[src/rtl/guess_grader.sv]
// Grades a 12-bit guess against the loaded master pattern, producing Znarly/Zood
// counts over nine cycles and tracking rounds, win and game-over status.
module guess_grader #(
   parameter int MAX_ROUNDS = 8
) (
   input  logic        clock,
   input  logic        reset_N,
   input  logic [11:0] masterPattern,
   input  logic        masterLoaded,
   input  logic [11:0] guess,
   input  logic        gradeIt,
   output logic        busy,
   output logic [2:0]  znarly,
   output logic [2:0]  zood,
   output logic        gradeValid,
   output logic [3:0]  roundNumber,
   output logic        gameWon,
   output logic        gameOver
);

   typedef enum logic [1:0] {IDLE, ZNARLY, COUNT, DONE} state_t;

   localparam logic [3:0] MaxRounds = 4'(MAX_ROUNDS);

   state_t      state_q, state_d;
   logic [11:0] guessCopy_q, guessCopy_d;
   logic [11:0] masterCopy_q, masterCopy_d;
   logic [2:0]  znarlyAcc_q, znarlyAcc_d;
   logic [2:0]  total_q, total_d;
   logic [2:0]  shape_q, shape_d;
   logic [2:0]  znarly_q, znarly_d;
   logic [2:0]  zood_q, zood_d;
   logic        gradeValid_q, gradeValid_d;
   logic [3:0]  round_q, round_d;
   logic        gameWon_q, gameWon_d;
   logic        gameOver_q, gameOver_d;

   logic [2:0]  masterCount, guessCount;
   logic [3:0]  roundNext;

   function automatic logic [2:0] countShape(input logic [11:0] pat, input logic [2:0] shape);
      logic [2:0] n;
      n = '0;
      for (int i = 0; i < 4; i++) begin
         if (pat[i*3 +: 3] == shape) n = n + 3'd1;
      end
      return n;
   endfunction

   // Empty codes (000, 111) never count as a positional match.
   function automatic logic [2:0] slotMatches(input logic [11:0] a, input logic [11:0] b);
      logic [2:0] n;
      n = '0;
      for (int i = 0; i < 4; i++) begin
         if (a[i*3 +: 3] == b[i*3 +: 3] && a[i*3 +: 3] != 3'b000 && a[i*3 +: 3] != 3'b111)
            n = n + 3'd1;
      end
      return n;
   endfunction

   always_comb begin
      state_d      = state_q;
      guessCopy_d  = guessCopy_q;
      masterCopy_d = masterCopy_q;
      znarlyAcc_d  = znarlyAcc_q;
      total_d      = total_q;
      shape_d      = shape_q;
      znarly_d     = znarly_q;
      zood_d       = zood_q;
      gradeValid_d = 1'b0;
      round_d      = round_q;
      gameWon_d    = gameWon_q;
      gameOver_d   = gameOver_q;
      masterCount  = countShape(masterCopy_q, shape_q);
      guessCount   = countShape(guessCopy_q, shape_q);
      roundNext    = (round_q == 4'd15) ? 4'd15 : round_q + 4'd1;

      case (state_q)
         IDLE: begin
            if (gradeIt && masterLoaded && !gameOver_q) begin
               guessCopy_d  = guess;
               masterCopy_d = masterPattern;
               znarlyAcc_d  = '0;
               total_d      = '0;
               state_d      = ZNARLY;
            end
         end
         ZNARLY: begin
            znarlyAcc_d = slotMatches(guessCopy_q, masterCopy_q);
            shape_d     = 3'd1;
            state_d     = COUNT;
         end
         COUNT: begin
            total_d = total_q + ((masterCount < guessCount) ? masterCount : guessCount);
            if (shape_q == 3'd6) state_d = DONE;
            else                 shape_d = shape_q + 3'd1;
         end
         DONE: begin
            znarly_d     = znarlyAcc_q;
            zood_d       = total_q - znarlyAcc_q;
            gradeValid_d = 1'b1;
            round_d      = roundNext;
            if (znarlyAcc_q == 3'd4) gameWon_d = 1'b1;
            if (znarlyAcc_q == 3'd4 || roundNext == MaxRounds) gameOver_d = 1'b1;
            state_d      = IDLE;
         end
         default: state_d = IDLE;
      endcase

      // Losing the master pattern abandons the game outright.
      if (!masterLoaded) begin
         state_d      = IDLE;
         gradeValid_d = 1'b0;
         round_d      = '0;
         gameWon_d    = 1'b0;
         gameOver_d   = 1'b0;
         znarly_d     = '0;
         zood_d       = '0;
      end
   end

   always_ff @(posedge clock or negedge reset_N) begin
      if (!reset_N) begin
         state_q      <= IDLE;
         guessCopy_q  <= '0;
         masterCopy_q <= '0;
         znarlyAcc_q  <= '0;
         total_q      <= '0;
         shape_q      <= '0;
         znarly_q     <= '0;
         zood_q       <= '0;
         gradeValid_q <= 1'b0;
         round_q      <= '0;
         gameWon_q    <= 1'b0;
         gameOver_q   <= 1'b0;
      end else begin
         state_q      <= state_d;
         guessCopy_q  <= guessCopy_d;
         masterCopy_q <= masterCopy_d;
         znarlyAcc_q  <= znarlyAcc_d;
         total_q      <= total_d;
         shape_q      <= shape_d;
         znarly_q     <= znarly_d;
         zood_q       <= zood_d;
         gradeValid_q <= gradeValid_d;
         round_q      <= round_d;
         gameWon_q    <= gameWon_d;
         gameOver_q   <= gameOver_d;
      end
   end

   assign busy        = (state_q != IDLE);
   assign znarly      = znarly_q;
   assign zood        = zood_q;
   assign gradeValid  = gradeValid_q;
   assign roundNumber = round_q;
   assign gameWon     = gameWon_q;
   assign gameOver    = gameOver_q;

endmodule

[config.mk]
export PLATFORM = asap7
export DESIGN_NAME = guess_grader
export DESIGN_NICKNAME = d
export VERILOG_FILES = /design/src/rtl/guess_grader.sv
export SDC_FILE = /design/constraint.sdc
export NUM_CORES = 1
export LEC_CHECK = 0
export BUFFER_PORTS_ARGS = -buffer_cell BUFx2_ASAP7_75t_R
export CAP_MARGIN = 0
export CORE_MARGIN = 1.2
export CORE_UTILIZATION = 63
export CORNER = BC
export DETAILED_ROUTE_END_ITERATION = 10
export PLACE_DENSITY = 0.95
export RECOVER_POWER = 100
export REMOVE_ABC_BUFFERS = 1
export SLEW_MARGIN = 20
export SYNTH_ARGS = -nofsm -noshare
export SYNTH_HDL_FRONTEND = slang
export SYNTH_SLANG_ARGS = --single-unit
[constraint.sdc]
# times in ps, capacitances in fF
create_clock -name clock -period 920 [get_ports clock]
set_input_delay 92 -clock clock [delete_from_list [all_inputs] [get_ports clock]]
set_output_delay 92 -clock clock [all_outputs]
set_load 3 [all_outputs]
# After elaboration in Yosys (flattened, before gate mapping)
# Index checks and enable logic that the tools add are counted.
dict set report word_totals {
  ram_bits 0
  latch_bits 0
  out_inout_bits 14
  reg_bits 48
  memories 0
  wordCells 124
  in_bits 28
  mem_bits_ro 0
}
dict set report op_classes {
  muxes 40
  bitwise 0
  div_mod_pow 0
  n_shift 0
  mul 0
  eq_ne 30
  magnitude_cmp 1
  addsub 13
  reduce_logical 28
}
# cell count
set ops {}
lappend ops {{3-bit two-way mux} 19}
lappend ops {{3-bit equality test} 12}
lappend ops {{3-bit by 1-bit adder with 3-bit output (second input constant)} 10}
lappend ops {{3-bit inequality test (second input constant)} 6}
lappend ops {{3-bit one-hot mux with 2 select lines} 3}
lappend ops {{2-bit AND reduction} 7}
lappend ops {{4-bit two-way mux} 3}
lappend ops {{3-bit nonzero test} 4}
lappend ops {{1-bit two-way mux} 11}
lappend ops {{1-bit logical AND} 10}
lappend ops {{4-bit equality test (second input constant)} 2}
lappend ops {{2-bit one-hot mux with 4 select lines} 1}
lappend ops {{2-bit nonzero test} 4}
lappend ops {{3-bit equality test (second input constant)} 2}
lappend ops {{2-bit two-way mux} 3}
lappend ops {{2-bit by 1-bit inequality test with 1-bit output (second input constant)} 3}
lappend ops {{4-bit by 1-bit adder with 4-bit output (second input constant)} 1}
lappend ops {{2-bit equality test (second input constant)} 2}
lappend ops {{2-bit inequality test (second input constant)} 2}
lappend ops {{3-bit adder} 1}
lappend ops {{3-bit < comparator} 1}
lappend ops {{3-bit subtractor} 1}
lappend ops {{2-bit by 1-bit equality test with 1-bit output (second input constant)} 1}
lappend ops {{2-bit zero test} 1}
lappend ops {{2 further kinds} 2}

# Longest topological paths before layout
# Gate-level depths: netlist of the first run.
dict set report depth {
  depth_word 14
  depth_mapped 13
  ltp_nobuf 11
}

# Worst setup path after synthesis of the first run
# Ideal clock, no wire load.
dict set report synth_path {
  path_kind {reg2reg}
  from {register shape_q[1]}
  to {register total_q[2]}
  stages_incl_launch_ff 13
  path_buffers 1
  setup_ps 15.4
  period_less_slack_ps 304.3
  required_ps 904.6
  setup_slack_ps 615.7
  arrival_time_ps 288.9
  path_cell_list {DFFASRHQNx1 -> BUFx6f -> XNOR2x2 -> AND3x2 -> XNOR2x2 -> XNOR2x2 -> OA21x2 -> AOI211x1 -> OR2x2 -> FAx1 -> XOR2x2 -> OA21x2 -> OAI21x1}
}
dict set report synth_via {
  elab_chain_cells 12
  word_cells_on_any_way 26
  cone_classes {7 x add/sub; 1 x order compare; 8 x eq/ne; 10 x mux}
}
# element line
set synth_lines {}
lappend synth_lines {{start: declaration} 30} ;# logic [2:0] shape_q, shape_d;
lappend synth_lines {{start signal: assignment} 142} ;# shape_q <= shape_d;
lappend synth_lines {{3-bit equality test} 45} ;# if (pat[i*3 +: 3] == shape) n = n + 3'd1;
lappend synth_lines {{1-bit two-way mux} 45}
lappend synth_lines {{3-bit by 1-bit adder with 3-bit output} 45}
lappend synth_lines {{3-bit two-way mux} 45}
lappend synth_lines {{3-bit by 1-bit adder with 3-bit output} 45}
lappend synth_lines {{3-bit two-way mux} 45}
lappend synth_lines {{3-bit by 1-bit adder with 3-bit output} 45}
lappend synth_lines {{3-bit two-way mux} 45}
lappend synth_lines {{3-bit < comparator} 94} ;# total_d = total_q + ((masterCount < guessCount) ? masterCount : guessCount);
lappend synth_lines {{3-bit two-way mux *} 94}
lappend synth_lines {{3-bit adder *} 94}
lappend synth_lines {{3-bit one-hot mux with 2 select lines *} 78} ;# case (state_q)
lappend synth_lines {{end signal: assignment} 141} ;# total_q <= total_d;
lappend synth_lines {{end: declaration} 29} ;# logic [2:0] total_q, total_d;
# Mark *: on every way between the ends. The rest lies on a longest branch, timed or not.
# A chain may end at the register's enable or synchronous reset.

# Worst setup path in the final report of the first run
dict set report layout_path {
  from {register shape_q[0]}
  to {register total_q[2]}
}
# Same word-level chain as after synthesis.

==> metrics.txt, run 1 <==
port buffer count slightly above 40; largest stage delay on the critical path between 90 and 100 ps; post-route worst setup slack approximately 570 ps; number of global-route vias before repair between 2000 and 3000; Setup-failing EPs final 0; asr flop ratio synth between 90% and 100%; NumNets Final 415; Setup Total Neg Slack 0 ps; initial DRC count 67; placed wire-length estimate after detailed placement 553 um; detailed-router iteration count before antenna repair 4; Antenna diodes 0; maximum fanout count along the critical path 15; number of nets with antenna violations after detailed routing 0; M2 layer usage reported by global route between 10% and 20%; max-cap check violation count 0; top area cells in the synthesized netlist DFFASRHQNx1, XNOR2x2, AO21x1; WP data required around 950 ps; die extent in y 10.88 um; minimum period implied by the final worst setup slack between 300 and 400 ps; proportion of layout cells with a drive suffix above 1 between 30% and 40%; post-synthesis sequential element count 48; Most Used Layer, Global Route M3; root buffer cell BUFx2; fill cell count between 300 and 400; Initial Util between 60% and 70%; Critical-path top delay cell DFFASRHQNx1; most used standard cells in the synthesized netlist DFFASRHQNx1, AO21x1, XNOR2x2, INVx1, NOR2x1; Syn. warnings 1; buffers from clock root to sink, at most 2; clock slew at the register clock pins of the worst setup and hold paths 34 ps; Vias/cell 6.460; TritonCTS Buffers 5; Min-Delay Path Class register to register; overall routed net length between 700 and 800 um; number of remaining DRC errors 0; switching portion of total power around two fifths; Buffers & Inverters on Critical Path 0; cells after synthesis 302; area growth from synthesis to final layout 13.51%; maximum number of pins on one net before global-route repair 49; achievable clock frequency 2849 MHz; most area-hungry cell type in the Yosys netlist DFFASRHQNx1; sort of element at the end of the critical path register; cell with the most instances after synthesis DFFASRHQNx1; unrepaired setup endpoints after global routing no; Avg Cell Area, Syn 0.1501 um^2; GR M3 Demand/Resource between 10% and 20%; global placer's final weighted congestion 0.5246; DR WL/cell approximately 1.6 um; summed instance area of the synthesized netlist about 45 um^2; area of the core region roughly 68 um^2; Max-slew headroom between 40 and 50%; non-filler cells in the finished layout 446; Site Rows 30; ordered cell list for the critical path XNOR2x2 > AND3x1 > XOR2x2 > XNOR2x2 > OA21x2 > AOI211x1 > OR2x2 > FAx1 > XOR2x2 > OA21x2 > OAI21x1; leakage component of the power 26.68 nW; register area share after synthesis roughly two fifths; number of gates given a new drive strength after cts 0; Die Area about 120 um^2; wire length of the first global-routing pass roughly 1200 um; Unique masters post-synth 36; part of the total power dissipated in the clock network between 10 and 15%; transition time at the pin with the least slew margin 161.4 ps; kind of critical path register to register; gr usage total between 7 and 8%; sequential standard cell area roughly 18 um^2; crit-path leading delay family XOR/XNOR gates; TritonCTS clock tree built; Critical Path Source Type register; Pwr Total about 0.00033 W; Synth top area share between 40% and 50%; number of buffers added for setup after CTS 0; hold_buf cts 0; total gr overflow 0; CTS HTree Levels 2; Skew-Pair Late Insertion Delay between 40 and 50 ps; width of the die about 11 um; result of the run completed; ratio of final minimum period to clock period around two fifths; Cell Int Power a little under 0.0002 W; maximum ir drop on the vdd rail around 2000 uV; M4 demand-to-capacity share in global routing 1.995%; Max Slew Vio Count 0; worst clock skew on the final layout 5.703 ps; Inst Count DP 438; total power divided by cell area approximately 6300 nW/um^2; number of top-level pins between 40 and 50; Worst Setup Slack post-DPL around 580 ps; clk sinks 48; Synth Flop Type DFFASRHQNx1; reported net switching power between 0.0001 and 0.00015 W; combinational share of power about 56%; Util after Layout approximately 75%; number of hold-slack violations in the final timing report 0; part of the power in registers 32.8%; footprint of the multi-input gates around 24 um^2; detailed-route via count roughly 2900; critical path arrival approximately 380 ps
==> through the flow <==
stage | hold WS [ps] | instance area, um^2
global placement | 39.18 | 50.86
detailed placement | 39.48 | 50.86
global route | 41.04 | 51.45
floorplan | 38.09 | 46.03
finish | 39.79 | 51.45
CTS | 39.62 | 51.48
==> power by group through the flow <==
stage / Sequential [W] / Clock, W / Combinational [W]
2_1_floorplan: 0.000105 / 0 / 0.000168
3_3_place_gp: 0.000108 / 0 / 0.000178
3_5_place_dp: 0.000109 / 0 / 0.000182
4_1_cts: 0.000107 / 0.0000377 / 0.000182
5_1_grt: 0.000109 / 0.0000398 / 0.000189
6_report: 0.000107 / 0.0000372 / 0.000182
==> cell type report <==
type                    count  area share (%)
flip-flops and latches     48           35.36
clock inverters             3          0.5101
tie cells                  48           4.080
multi-input cells         210           47.44
well taps                  60           3.400
inverters                  30           2.550
clock buffers               5          0.7084
repair buffers             42           5.951
==> routing by layer <==
layer	wire length, um	vias to the layer above
M1	-	1122
M2	250	1595
M3	385	134
M4	51	28
M5	23	2
M6	0	0
M7	0	-
==> path summary, 6_finish.rpt <==
path / end / cells after the start / start / slack, ps
max: total_q[2] / 11 / shape_q[0] / 569
min: roundNumber[3] / 1 / roundNumber[3] / 40
max reg2reg: total_q[2] / 11 / shape_q[0] / 569
min reg2reg: roundNumber[3] / 1 / roundNumber[3] / 40
max in group asynchronous: guessCopy_q[7] / 1 / reset_N / 811
min in group asynchronous: masterCopy_q[11] / 1 / reset_N / 74
==> layout by cell type (no fill, tap or decap), types with 9 or more instances in the layout <==
cell         instances
NOR2x1              28
INVx1               30
AO21x1              33
OAI21x1              9
XOR2x2              11
BUFx2               47
TIEHIx1             48
XNOR2x2             31
OA211x2             11
OR3x1               10
DFFASRHQNx1         48
NAND2x1             14
==> cells by family (layout without fill, tap and decap cells) <==
family	after synthesis	in the layout	synth area share, %
simple gates	82	82	17.02
compound gates	77	77	18.59
xor+xnor	47	47	16.79
flops	48	48	40.14
other cells	1	48	0.09649
buf+inv	43	80	5.886
fa+ha+maj	4	4	1.480
==> sequential cells by signal, indices dropped and copies added (netlist names) <==
name          flops
state_q           2
total_q           3
masterCopy_q     12
guessCopy_q      12
znarly            3
gameWon           1
shape_q           3
roundNumber       4
gameOver          1
gradeValid        1
znarlyAcc_q       3
zood              3
Note: power is estimated with default switching activity, not from simulation.
==> inputs of run 2 (changes only) <==
CORE_UTILIZATION = 59   (was 63)
PLACE_DENSITY = 0.92   (was 0.95)
clock period = 330 ps   (was 920 ps; I/O delays follow)
==> run 2 against run 1 <==
Effect of this change: clock power grew to 3.2 times the previous value; wire length grew 4.2%; power grew to 2.9 times the previous value; flip-flop and latch count is the same; final cell count grew 6.7%; critical endpoint unchanged; largest cell class unchanged.
==> metrics.txt, run 2 (synthesized netlist as in run 1, its figures left out) <==
sequential standard cell area 18.20 um^2; Inst Count DP about 450; die extent in y ~11 um; number of buffers added for setup after CTS 0; Site Rows 31; Antenna diodes 0; detailed-router iteration count before antenna repair 3; DR WL/cell about 1.6 um; placed wire-length estimate after detailed placement ~550 um; critical path startpoint shape_q[0]; Setup-failing EPs final 0; area growth from synthesis to final layout 18.82%; placement-stage cell area slightly above 50 um^2; number of top-level pins 42; ratio of final minimum period to clock period between 90% and 100%; maximum fanout count along the critical path 15; overall routed net length 741 um; total power divided by cell area 17540 nW/um^2; proportion of layout cells with a drive suffix above 1 around 38%; buffers from clock root to sink, at most 2; number of global-route vias before repair ~2800; area of the core region about 73 um^2; number of hold-slack violations in the final timing report 0; Max-slew headroom roughly two fifths; Die Area about 120 um^2; ordered cell list for the critical path BUFx6f > XNOR2x2 > AND3x1 > AOI211x1 > OR3x2 > OAI21x1 > AOI211x1 > OR2x2 > FAx1 > XOR2x2 > OA21x2 > OAI21x1; total gr overflow 0; CTS HTree Levels 2; Critical-path top delay cell DFFASRHQNx1; Setup Total Neg Slack 0 ps; port buffer count 41; global placer's final weighted congestion 0.5627; clk sinks 48; largest stage delay on the critical path between 40 and 50 ps; footprint of the multi-input gates around 24 um^2; maximum ir drop on the vdd rail approximately 5400 uV; worst clock skew on the final layout approximately 4.9 ps; min-delay src guess[9]; Min-Delay Path Class primary input to register; NumNets Final 443; minimum period implied by the final worst setup slack 318.3 ps; final standard cell area without fillers 53.86 um^2; Skew-Pair Late Insertion Delay 43 ps; Vias/cell between 6 and 7; setup slack of the most critical reg-to-reg path about 12 ps; transition time at the pin with the least slew margin around 190 ps; most common library cell in the layout ignoring fill and taps BUFx2; Critical Path Source Type register; worst hold-check slack 9.027 ps; fill cell count about 350; maximum number of pins on one net before global-route repair a little under 50; number of nets with antenna violations after detailed routing 0; TritonCTS clock tree built; gr usage total 7.315%; r2r startpoint shape_q[0]; initial DRC count 38; Util after Layout 74.01%; result of the run completed; Max Slew Vio Count 0; clock slew at the register clock pins of the worst setup and hold paths around 33 ps; width of the die 11.17 um; Initial Util ~62%; achievable clock frequency around 3100 MHz; non-filler cells in the finished layout 476; root buffer cell BUFx2; leakage component of the power around 28 nW; max-cap check violation count 0; critical path arrival between 300 and 400 ps; number of remaining DRC errors 0; sort of element at the end of the critical path register; unrepaired setup endpoints after global routing no; detailed-route via count 2971; WP data required roughly 360 ps; TritonCTS Buffers 5; kind of critical path register to register; wire length of the first global-routing pass around 1200 um; commonest cells after routing, fill and taps aside BUFx2, DFFASRHQNx1, TIEHIx1
==> run 2: critical path, delay by kind of cell (launching register included) <==
kind / cells / cell delay, ps
compound gates: 5 / 80
xor+xnor: 2 / 51
fa+ha+maj: 1 / 18
buf+inv: 1 / 21
flops: 1 / 47
simple gates: 3 / 83
==> run 2: area by class of cell <==
| type | count | share of cell area, % |
|---|---|---|
| repair buffers | 70 | 9.773 |
| well taps | 62 | 3.357 |
| tie cells | 48 | 3.898 |
| flip-flops and latches | 48 | 33.78 |
| clock buffers | 6 | 1.110 |
| multi-input cells | 210 | 45.34 |
| inverters | 30 | 2.436 |
| clock inverters | 2 | 0.2978 |
==> run 2: metal layers <==
metal	track usage [%]	vias up	routed length, um
M4	2.229	25	56
M7	0	-	0
M1	-	1178	-
M2	15.02	1648	257
M3	16.11	120	403
M6	0	0	0
M5	2.006	0	23
==> run 2: through the flow <==
stage,setup WS (ps),total power (W)
2_1_floorplan,3.874,0.0007611
3_3_place_gp,25.28,0.0008089
3_5_place_dp,17.85,0.0008221
4_1_cts,10.92,0.0009432
5_1_grt,0.4778,0.0009760
6_report,11.75,0.0009445
==> run 2: repair_timing <==
action	in CTS	in global routing
hold endpoints to repair	20	3
hold buffers	20	3
setup endpoints to repair	0	1
resized for setup	0	1
==> run 2: power breakdown <==
group / switching, W / internal, W / total, W / leakage, nW
clock network: 0.0000729 / 0.0000453 / 0.000118 / 0.560
logic: 0.000231 / 0.000331 / 0.000562 / 22.6
registers: 0.0000566 / 0.000208 / 0.000264 / 5.20
total: 0.000360 / 0.000584 / 0.000944 / 28.4
==> run 2: worst paths after layout <==
kind / endpoint / depth (start not counted)
setup / recovery: total_q[2] / 12
hold / removal: guessCopy_q[9] / 4
setup reg to reg: total_q[2] / 12
hold reg to reg: roundNumber[3] / 1
max in group asynchronous: shape_q[2] / 1
min in group asynchronous: masterCopy_q[5] / 1
==> inputs of run 3 (changes only) <==
CTS_BUF_LIST = BUFx16f_ASAP7_75t_R   (was unset)
==> run 3 against run 2 <==
Effect of this change: flip-flop and latch count unchanged; hold slack gained 2.5 ps; register-to-register slack better by 2 ps; non-clock buffer count is 23 lower; via count is 2.4% lower; sequential share of layout area increased by 0.41 points; critical path depth stayed put; clock skew fell by 2.0 ps; sequential power is essentially flat; clock power is 96% higher; design area down 1.2%; largest cell class unchanged.
==> metrics.txt, run 3 (synthesized netlist as in run 1, its figures left out) <==
detailed-router iteration count before antenna repair 4; overall routed net length approximately 740 um; clk sinks 48; placed wire-length estimate after detailed placement around 550 um; Most Used Layer, Global Route M3; ordered cell list for the critical path BUFx3 > XNOR2x2 > AND3x1 > AOI211x1 > OR3x2 > OAI21x1 > AOI211x1 > OR2x2 > FAx1 > XOR2x2 > OA21x2 > OAI21x1; Setup-failing EPs final 0; leakage component of the power roughly 29 nW; routed length on M2 around 250 um; initial DRC count 74; critical path arrival roughly 330 ps; port buffer count 41; M4 demand-to-capacity share in global routing ~2.4%; Max-slew headroom between 40 and 50%; proportion of layout cells with a drive suffix above 1 34.27%; die extent in y between 10 and 15 um; area of the core region approximately 73 um^2; maximum fanout count along the critical path 13; wire length of the first global-routing pass 1219 um; global placer's final weighted congestion between 0.5 and 0.6; sort of element at the end of the critical path register; kind of critical path register to register; sequential standard cell area about 18 um^2; TritonCTS Buffers 5; detailed-route via count approximately 2900; transition time at the pin with the least slew margin approximately 180 ps; Site Rows 31; number of top-level pins between 40 and 50; largest stage delay on the critical path 38 ps; achievable clock frequency roughly 3200 MHz; M2 layer usage reported by global route approximately 15%; Die Area approximately 120 um^2; unrepaired setup endpoints after global routing no; Initial Util between 60% and 70%; commonest cells after routing, fill and taps aside DFFASRHQNx1, TIEHIx1, BUFx2; CTS HTree Levels 2; Buffers & Inverters on Critical Path 1; worst clock skew on the final layout 2.956 ps; NumNets Final 420; Pwr Total approximately 0.0011 W; maximum ir drop on the vdd rail 6594 uV; total power divided by cell area about 20000 nW/um^2; number of nets with antenna violations after detailed routing 0; crit-path leading delay family simple AND/OR/NAND/NOR gates; maximum number of pins on one net before global-route repair around 50; critical path startpoint shape_q[1]; Util after Layout between 70% and 80%; number of remaining DRC errors 0; number of hold-slack violations in the final timing report 0; Critical Path Source Type register; clock slew at the register clock pins of the worst setup and hold paths roughly 12 ps; Vias/cell ~6.4; Min-Delay Path Class primary input to register; TritonCTS clock tree built; Skew-Pair Late Insertion Delay 33 ps; DR WL/cell roughly 1.6 um; width of the die roughly 11 um; total gr overflow 0; fill cell count around 350; minimum period implied by the final worst setup slack about 320 ps; root buffer cell BUFx16f; max-cap check violation count 0; number of global-route vias before repair ~2800; result of the run completed; buffers from clock root to sink, at most 2; WP data required between 300 and 400 ps; Antenna diodes 0; area growth from synthesis to final layout 17.40%; hold_buf cts 0; GR M3 Demand/Resource between 15 and 20%; Max Slew Vio Count 0; ratio of final minimum period to clock period a little over nine tenths; gr usage total 7.435%; Setup Total Neg Slack 0 ps; wire length on M4 approximately 64 um; footprint of the multi-input gates about 24 um^2; min-delay src masterPattern[4]; number of gates given a new drive strength after cts 0; Critical-path top delay cell DFFASRHQNx1; r2r startpoint shape_q[1]; M3 layer wire length in the routed design approximately 400 um; number of buffers added for setup after CTS 0
-- run 3: cell count changes in the layout (fill, tap and decap cells not counted), sizes merged --
cell / previous run / this run
INV: 32 / 33
BUF: 76 / 52
-- run 3: report_power, final --
| part | internal, W | total [W] | switching, W |
|---|---|---|---|
| combinational | 0.000326 | 0.000558 | 0.000232 |
| sequential | 0.000210 | 0.000266 | 0.0000564 |
| clock | 0.000142 | 0.000231 | 0.0000887 |
| total | 0.000678 | 0.00106 | 0.000377 |
-- run 3: routing by layer --
layer | part of all wire (%) | up-vias
M7 | 0 | -
M6 | 0 | 0
M5 | 3.5 | 0
M4 | 8.6 | 24
M3 | 54 | 127
M2 | 33 | 1619
M1 | - | 1131
-- run 3: area by class of cell --
cell class	count	area share [%]
clock buffers	5	3.014
clock inverters	3	0.4110
inverters	30	2.466
multi-input cells	210	45.89
flip-flops and latches	48	34.19
well taps	62	3.397
tie cells	48	3.945
repair buffers	47	6.685
-- run 3: final timing paths --
| path | endpoint | slack, ps | depth (start not counted) |
|---|---|---|---|
| worst max-delay path | total_q[2] | 13 | 12 |
| worst min-delay path | masterCopy_q[4] | 12 | 2 |
| worst max register to register | total_q[2] | 13 | 12 |
| worst min register to register | roundNumber[3] | 40 | 1 |
| max in group asynchronous | roundNumber[2] | 269 | 1 |
| min in group asynchronous | guessCopy_q[3] | 31 | 1 |
-- run 3: worst register-to-register path, stage delays in order (launching register included) --
cell         delay (ps)
DFFASRHQNx1          38
BUFx3                26
XNOR2x2              27
AND3x1               28
AOI211x1             20
OR3x2                31
OAI21x1              12
AOI211x1             22
OR2x2                25
FAx1                 18
XOR2x2               27
OA21x2               18
OAI21x1               9
-- run 3: through the flow --
| stage | cell area, um^2 | std cells | hold slack [ps] | setup WS (ps) |
|---|---|---|---|---|
| 2_1_floorplan | 46.03 | 336 | 16.10 | 3.874 |
| 3_3_place_gp | 51.47 | 445 | 39.16 | 25.28 |
| 3_5_place_dp | 51.47 | 445 | 39.59 | 17.85 |
| 4_1_cts | 53.29 | 453 | 12.99 | 14.31 |
| 5_1_grt | 53.22 | 453 | 10.86 | 1.549 |
| 6_report | 53.22 | 453 | 11.53 | 13.49 |
